### config.mk
export PLATFORM = asap7
export DESIGN_NAME = expr_response_misr
export DESIGN_NICKNAME = d
export VERILOG_FILES = /design/src/rtl/expr_misr_pkg.sv /design/src/rtl/expr_misr_step.sv /design/src/rtl/expr_response_misr.sv
export SDC_FILE = /design/constraint.sdc
export NUM_CORES = 1
export LEC_CHECK = 0
export CORE_ASPECT_RATIO = 0.75
export CORE_MARGIN = 3
export CORE_UTILIZATION = 28
export CORNER = BC
export CTS_BUF_LIST = BUFx8_ASAP7_75t_R
export CTS_CLUSTER_DIAMETER = 30
export DETAILED_ROUTE_END_ITERATION = 10
export DONT_BUFFER_PORTS = 1
export GPL_TIMING_DRIVEN = 0
export PLACE_DENSITY = 0.56
export SLEW_MARGIN = 25
export SYNTH_ARGS = -nofsm -noshare
export SYNTH_HDL_FRONTEND = slang
export SYNTH_SLANG_ARGS = --single-unit
export TNS_END_PERCENT = 30
### constraint.sdc
# times in ps, capacitances in fF
create_clock -name clk -period 370 [get_ports clk]
set_input_delay 37 -clock clk [delete_from_list [all_inputs] [get_ports clk]]
set_output_delay 37 -clock clk [all_outputs]
set_load 2 [all_outputs]
### src/rtl/expr_misr_pkg.sv
// Shared types, default widths/constants and the result-folding helper for
// the expression response MISR capture stage.
package expr_misr_pkg;

    // Run control states of the capture stage
    typedef enum logic [1:0] {
        IDLE = 2'd0,
        RUN  = 2'd1,
        DONE = 2'd2
    } state_t;

    // Default widths of the result bus, signature and vector counter
    localparam int EXPR_Y_W   = 90;
    localparam int EXPR_SIG_W = 32;
    localparam int EXPR_CNT_W = 16;

    // Result bus zero-padded up to a whole number of signature words
    localparam int EXPR_FOLD_W = 96;

    // Default MISR feedback polynomial and starting signature
    localparam logic [EXPR_SIG_W-1:0] EXPR_POLY = 32'h04C11DB7;
    localparam logic [EXPR_SIG_W-1:0] EXPR_SEED = 32'h00000000;

    // Compress one result into a signature-wide word: pad with zeros, then
    // XOR the three 32-bit slices together.
    function automatic logic [EXPR_SIG_W-1:0] fold(input logic [EXPR_Y_W-1:0] y);
        logic [EXPR_FOLD_W-1:0] padded;
        padded = {{(EXPR_FOLD_W-EXPR_Y_W){1'b0}}, y};
        return padded[31:0] ^ padded[63:32] ^ padded[95:64];
    endfunction

endpackage

### src/rtl/expr_misr_step.sv
// Combinational MISR update: shifts the signature left, applies polynomial
// feedback when the outgoing bit is set, and mixes in the folded result.
module expr_misr_step
    import expr_misr_pkg::*;
#(
    parameter logic [EXPR_SIG_W-1:0] POLY = EXPR_POLY
) (
    input  logic [EXPR_SIG_W-1:0] sig,
    input  logic [EXPR_Y_W-1:0]   y,
    output logic [EXPR_SIG_W-1:0] sig_next
);

    logic [EXPR_SIG_W-1:0] feedback;

    // Next signature from the current one and the result being absorbed
    always_comb begin
        feedback = sig[EXPR_SIG_W-1] ? POLY : '0;
        sig_next = {sig[EXPR_SIG_W-2:0], 1'b0} ^ feedback ^ fold(y);
    end

endmodule

### src/rtl/expr_response_misr.sv
// Capture stage for the generated expression DUTs: absorbs a programmed number
// of results over valid/ready and compresses them into one MISR signature.
// Optional compare port set enabled by defining EXPR_MISR_CMP_EN.
module expr_response_misr
    import expr_misr_pkg::*;
#(
    parameter int                    CNT_W = EXPR_CNT_W,
    parameter logic [EXPR_SIG_W-1:0] POLY  = EXPR_POLY,
    parameter logic [EXPR_SIG_W-1:0] SEED  = EXPR_SEED
) (
    input  logic                  clk,
    input  logic                  reset,
    input  logic                  start,
    input  logic [CNT_W-1:0]      num_vectors,
    input  logic                  in_valid,
    output logic                  in_ready,
    input  logic [EXPR_Y_W-1:0]   in_y,
    output logic                  busy,
    output logic                  done,
    output logic [CNT_W-1:0]      count,
`ifdef EXPR_MISR_CMP_EN
    input  logic [EXPR_SIG_W-1:0] expected_sig,
    output logic                  pass,
`endif
    output logic [EXPR_SIG_W-1:0] signature
);

    state_t                  state_q, state_d;
    logic [CNT_W-1:0]        count_q, count_d;
    logic [CNT_W-1:0]        target_q, target_d;
    logic [EXPR_SIG_W-1:0]   sig_q, sig_d;
    logic [EXPR_SIG_W-1:0]   sig_step;
    logic                    accept;
`ifdef EXPR_MISR_CMP_EN
    logic [EXPR_SIG_W-1:0]   expected_q, expected_d;
`endif

    expr_misr_step #(
        .POLY     (POLY)
    ) u_step (
        .sig      (sig_q),
        .y        (in_y),
        .sig_next (sig_step)
    );

    // in_ready only depends on state, so accept has no combinational path
    // back from in_valid to in_ready.
    assign accept = in_valid & in_ready;

    // State register; reset abandons any run in progress
    always_ff @(posedge clk) begin
        if (reset) begin
            state_q    <= IDLE;
            count_q    <= '0;
            target_q   <= '0;
            sig_q      <= SEED;
`ifdef EXPR_MISR_CMP_EN
            expected_q <= '0;
`endif
        end else begin
            state_q    <= state_d;
            count_q    <= count_d;
            target_q   <= target_d;
            sig_q      <= sig_d;
`ifdef EXPR_MISR_CMP_EN
            expected_q <= expected_d;
`endif
        end
    end

    // Next-state and datapath update: start only counts outside RUN, and
    // the accept of the final vector moves straight to DONE.
    always_comb begin
        state_d    = state_q;
        count_d    = count_q;
        target_d   = target_q;
        sig_d      = sig_q;
`ifdef EXPR_MISR_CMP_EN
        expected_d = expected_q;
`endif
        case (state_q)
            IDLE, DONE: begin
                if (start) begin
                    sig_d      = SEED;
                    count_d    = '0;
                    target_d   = num_vectors;
`ifdef EXPR_MISR_CMP_EN
                    expected_d = expected_sig;
`endif
                    state_d    = (num_vectors == '0) ? DONE : RUN;
                end
            end
            RUN: begin
                if (accept) begin
                    sig_d   = sig_step;
                    count_d = count_q + CNT_W'(1);
                    if (count_d == target_q) begin
                        state_d = DONE;
                    end
                end
            end
            default: begin
                state_d = IDLE;
            end
        endcase
    end

    // Handshake and status outputs decoded from the registered state
    always_comb begin
        in_ready  = (state_q == RUN);
        busy      = (state_q == RUN);
        done      = (state_q == DONE);
        count     = count_q;
        signature = sig_q;
`ifdef EXPR_MISR_CMP_EN
        pass      = (state_q == DONE) && (sig_q == expected_q);
`endif
    end

endmodule

==> impl_metrics.toml, run 1 <==
[grt]
grt_usage_pct = 5.136
grt_max_degree = 13
grt_pass1_vias = 4664
grt.overflow.total = 0
grt_pass1_wl_um = 2958

[finish]
fin_nets = 667
fillers = 1096
instances_no_fill = 662
drive_above_1_share_pct = 46.80
final_core_util_pct = 30.71
multi_input_area_um2 = 45.94
antenna_cells = 0
ff_latch_area_um2 = 19.25
area_delta_synth_final_pct = 7.253

[min_path]
holdPathStages = 2
worstHoldPathType = "input pin to flop"

[timing]
fin_hold_ws_ps = 1.720
slew_headroom_pct = 83.83
fin_worst_skew_ps = 2.528
maxSlewViolCount = 0
worst_pin_slew_ps = 51.75
period_share_pct = 79.33
rsz0062_at_grt = "no"
max_freq_mhz = 3407
tns_ps = 0
final_hold_viol_count = 0
period_needed_ps = 293.5
setup_viol = 0

[synthesis]
ys_types = 30
synth_area_leaders = "DFFHQNx1 (27%), XNOR2x2 (25%), AND2x2 (5.1%)"
ys_warn_count = 1
synth_area_leader_cell = "DFFHQNx1"
synthCells = 545
syn_nets = 655
synth_seq_cells = 66
avgSynthCellArea_um2 = 0.1295
synth_top_area_share_pct = 27.28
yosysSeqAreaShare_pct = 27.28
synth_area_um2 = 70.55

[setup_path]
cp.required_ps = 399
criticalPathCategory = "flop to flop"
rr_worst_depth = 8
cp-end-kind = "flop"
worstPathMaxFanout = 10
critPathArrivalTime_ps = 323
setup.worst_path.start_class = "flop"

[run_status]
status = "complete, no violations"

[power_and_ir_drop]
power_density_nw_per_um2 = 10270
ir_drop_uv = 2281
p_leak_nw = 52.76
fin_total_pwr_mw = 0.7768

[route]
wl_per_cell_um = 3.144
vias_per_cell = 7.437
vias = 4923
route.detailed.drc = 0
totalWireLength_um = 2081
firstDrtPassIters = 4
ant_nets = 0
drt_iter0_drc = 91

[place]
portBuffers = 0
dp_cells = 645
hpwlAfterDp_um = 1745
gp_congestion = 0.6034

[floorplanning]
io_pins = 161
die_w_um = 24.33
die_h_um = 19.75
rows = 50
dieArea_um2 = 480.4
core_area_um2 = 246.4
initial_utilization_pct = 28.63

[clocking]
cts_setup_buffers = 0
cts_tree = "done"
hold_buffers = 1
clkSinkCount = 66
clk_latency_ps = 42
cts_root_buf = "BUFx8"
h-tree-depth = 3
clk_pin_slew_ps = 13
cts_buffers = 9
cts_resized = 0
cts_max_path_buffers = 2

[flow_run]
drv_cap = 0
==> metal layers <==
layer	track usage (%)	wire, um	vias to the layer above	part of all wire (%)
M1	-	-	1864	-
M2	9.576	712	2572	34
M3	8.095	790	348	38
M4	3.403	260	139	12
M5	4.773	319	0	15
M6	0	0	0	0
M7	0	0	-	0
==> synthesized netlist by cell type <==
master    count
AND2x2       41
AND3x1       17
AND4x1        6
AND5x1        2
AO211x2       1
AO21x1       19
AO22x1        1
AO31x2        1
AO32x1       29
AOI211x1      3
AOI21x1      11
BUFx2        34
BUFx3         3
DFFHQNx1     66
INVx1        60
NAND2x1      20
NAND3x1       1
NOR2x1       10
NOR3x1        4
OA211x2      19
OA21x2       15
OAI21x1       9
OR2x2        13
OR3x1        19
OR3x2         1
OR4x1        10
OR5x1        10
XNOR2x1       1
XNOR2x2     108
XOR2x2       11
==> critical path, stage by stage (launching register included) <==
cell and delay (ps):
DFFHQNx1 54, OR5x1 47, OR4x1 34, BUFx3 25, OA211x2 27, AO21x1 20, OR5x1 28, OR5x1 35
AOI21x1 10
==> logic make-up (layout without fill, tap and decap cells) <==
group                  after synthesis  in the layout  share of synthesized area [%]
XOR/XNOR                           120            120                          27.30
AND/OR/NAND/NOR                    154            154                          20.46
buffers and inverters               97            114                          7.605
flip-flops                          66             66                          27.28
AO/OA/AOI/OAI                      108            108                          17.36
==> cell usage in the layout (no fill, tap or decap), types with 3 or more instances in the layout <==
| cell | n |
|---|---|
| XNOR2x2 | 108 |
| DFFHQNx1 | 66 |
| INVx1 | 61 |
| AND2x2 | 41 |
| BUFx2 | 35 |
| AO32x1 | 29 |
| NAND2x1 | 20 |
| OR3x1 | 19 |
| AO21x1 | 19 |
| OA211x2 | 19 |
| AND3x1 | 17 |
| OA21x2 | 15 |
| OR2x2 | 13 |
| AOI21x1 | 11 |
| XOR2x2 | 11 |
| OR5x1 | 10 |
| NOR2x1 | 10 |
| OR4x1 | 10 |
| OAI21x1 | 9 |
| BUFx8 | 9 |
| AND4x1 | 6 |
| NOR3x1 | 4 |
| BUFx3 | 3 |
| AOI211x1 | 3 |
| INVx3 | 3 |
==> layout make-up <==
class,instances,share of cell area [%]
Multi-Input combinational cell,382,60.71
Tap cell,100,3.854
Sequential cell,66,25.43
Clock inverter,7,0.7322
Inverter,60,3.468
Clock buffer,9,2.081
Timing Repair Buffer,1,0.09634
Buffer,37,3.622
==> where the power goes <==
part           switching [mW]  total [mW]  leakage (nW)  internal (mW)
sequential             0.0119       0.303          10.8          0.291
clock                   0.117       0.237          1.76          0.120
combinational          0.0937       0.237          40.2          0.143
==> registers in the layout (all words and copies together) (netlist names) <==
signal,cells
signature,32
count,16
target_q,16
state_q,2
==> through the flow <==
step | instance area (um^2) | setup WS [ps]
finish | 75.67 | 76.46
global route | 75.67 | 70.31
CTS | 75.67 | 78.19
detailed placement | 73.47 | 80.31
global placement | 73.47 | 80.63
floorplan | 70.55 | 98.16
==> worst paths after layout <==
kind	start	endpoint	slack (ps)
hold / removal	reset	count[13]	2
hold reg to reg	count[13]	count[13]	48
setup / recovery	count[3]	state_q[1]	76
setup reg to reg	count[3]	state_q[1]	76
Power figures use the tool's default switching activity.
==> inputs of run 2 (changes only) <==
Settings changed: PLACE_DENSITY 0.56 to 0.57.
Clock period 370 ps to 240 ps, I/O delays scaled along.
==> run 2 against run 1 <==
Effect of this change: the run now ends with setup timing unresolved; clock power is 61% higher; cell area is 2.2% higher; sequential power is 54% higher; largest cell class unchanged; critical endpoint unchanged.
==> impl_metrics.toml, run 2 (same netlist as run 1, synthesis figures left out) <==
[finish]
area_delta_synth_final_pct = 9.588
largest_reg_flops = 32
instances_no_fill = 679
fin_nets = 684
final_cell_mix = "XNOR2x2 (108), DFFHQNx1 (63), INVx1 (60)"
antenna_cells = 0
drive_above_1_share_pct = 49.05
final_core_util_pct = 31.38
layout_commonest_cell = "XNOR2x2"
final_area_um2 = 77.32

[clocking]
cts_max_path_buffers = 2
cts_tree = "done"
clk_pin_slew_ps = 12
clkSinkCount = 66
cts_buffers = 9
h-tree-depth = 3
cts_root_buf = "BUFx8"
clk_latency_ps = 42

[power_and_ir_drop]
power_density_nw_per_um2 = 15760
fin_total_pwr_mw = 1.218
p_leak_nw = 54.86
p_sw_mw = 0.3434
clkPwrFrac_pct = 31.3
swShare_pct = 28.19
ir_drop_uv = 4188
pwr-share-comb_pct = 30.3
intPower_mw = 0.8748
power_frac_seq_pct = 38.4

[route]
ant_nets = 0
vias = 5088
wl_m3_um = 873
wl_per_cell_um = 3.205
firstDrtPassIters = 4
dr_wl_m4_um = 273
drt_iter0_drc = 96
route.detailed.drc = 0
totalWireLength_um = 2176
m2_length_um = 691
vias_per_cell = 7.493

[floorplanning]
initial_utilization_pct = 28.63
core_area_um2 = 246.4
dieArea_um2 = 480.4
die_w_um = 24.33
die_h_um = 19.75
rows = 50
io_pins = 161

[min_path]
min_to = "target_q[2]"
worstHoldStart = "num_vectors[2]"
worstHoldPathType = "input pin to flop"
holdPathStages = 2

[place]
hpwlAfterDp_um = 1800
dp_cells = 645
gp_congestion = 0.6133
portBuffers = 0
place_area_um2 = 73.56

[timing]
worst_pin_slew_ps = 51.34
rsz0062_at_grt = "yes"
final_hold_viol_count = 0
tns_ps = -50.41
setup_ws_ps = -25.55
period_share_pct = 110.6
max_freq_mhz = 3766
fin_worst_skew_ps = 2.195
setup_viol = 2
period_needed_ps = 265.6
slew_headroom_pct = 83.96
maxSlewViolCount = 0

[grt]
grt.overflow.total = 0
grt_pass1_vias = 4916
grt_max_degree = 13
grt_pass1_wl_um = 3095
grt_usage_pct = 5.383

[run_status]
violations = "setup timing"
status = "finished with violations"

[setup_path]
critPathArrivalTime_ps = 295
rr_worst_depth = 8
setup.worst_path.start_class = "flop"
r2r-end = "state_q[1]"
criticalPathCategory = "flop to flop"
reg2reg_from = "count[4]"
cp-end-kind = "flop"
reg2reg_slack_ps = -26
cp.required_ps = 270
worstPathMaxFanout = 10

[flow_run]
drv_cap = 0
run 2: cell count changes in the layout (fill, tap and decap cells not counted), sizes merged:
cell,previous run,this run
INV,67,66
BUF,47,65
run 2: layer usage:
metal | track usage (%) | vias to the layer above | share of wire [%]
M5 | 5.005 | 0 | 16
M6 | 0 | 0 | 0
M4 | 3.371 | 157 | 13
M1 | - | 1898 | -
M3 | 9.145 | 372 | 40
M7 | 0 | - | 0
M2 | 9.445 | 2661 | 32
run 2: worst max-delay path, cell delays in order (launching register included):
cell and delay, ps:
DFFHQNx2 44, OR5x1 44, BUFx4f 24, OR3x1 29, XNOR2x2 25, OR2x2 17
OR5x1 30, OR5x1 29, AOI21x1 10
run 2: how the worst max path moves through the flow:
stage	startpoint	to
3_3_place_gp	count[4]	state_q[0]
4_1_cts	count[1]	state_q[0]
6_report	count[4]	state_q[1]
3_5_place_dp	count[4]	state_q[0]
5_1_grt	count[4]	state_q[1]
2_1_floorplan	count[2]	state_q[0]
run 2: area by class of cell:
class	instances	area, um^2
multi-input combinational	382	45.94
sequential	66	19.29
clock buffer	10	1.750
tap	100	2.916
buffer	37	2.843
inverter	60	2.624
fill	1106	169.1
timing repair buffer	18	1.458
clock inverter	6	0.4957
run 2: power by group through the flow:
stage / Combinational (mW) / Clock (mW) / Sequential [mW]
4_1_cts: 0.371 / 0.389 / 0.468
5_1_grt: 0.384 / 0.405 / 0.469
2_1_floorplan: 0.333 / 0 / 0.478
3_3_place_gp: 0.362 / 0 / 0.480
3_5_place_dp: 0.365 / 0 / 0.480
6_report: 0.369 / 0.382 / 0.467
run 2: stage by stage:
| stage | worst slack, ps | hold WS, ps |
|---|---|---|
| detailed placement | -41.96 | 20.63 |
| finish | -25.55 | 3.657 |
| floorplan | -23.85 | 19.26 |
| global route | -30.63 | 1.170 |
| CTS | -26.88 | 2.433 |
| global placement | -42.30 | 20.25 |
run 2: timing repair:
action,4_1_cts,5_1_grt
hold endpoints to repair,10,0
setup buffers,6,0
gates resized for setup,2,1
pin swaps,4,2
hold buffers,12,0
endpoints found under the setup margin,2,12
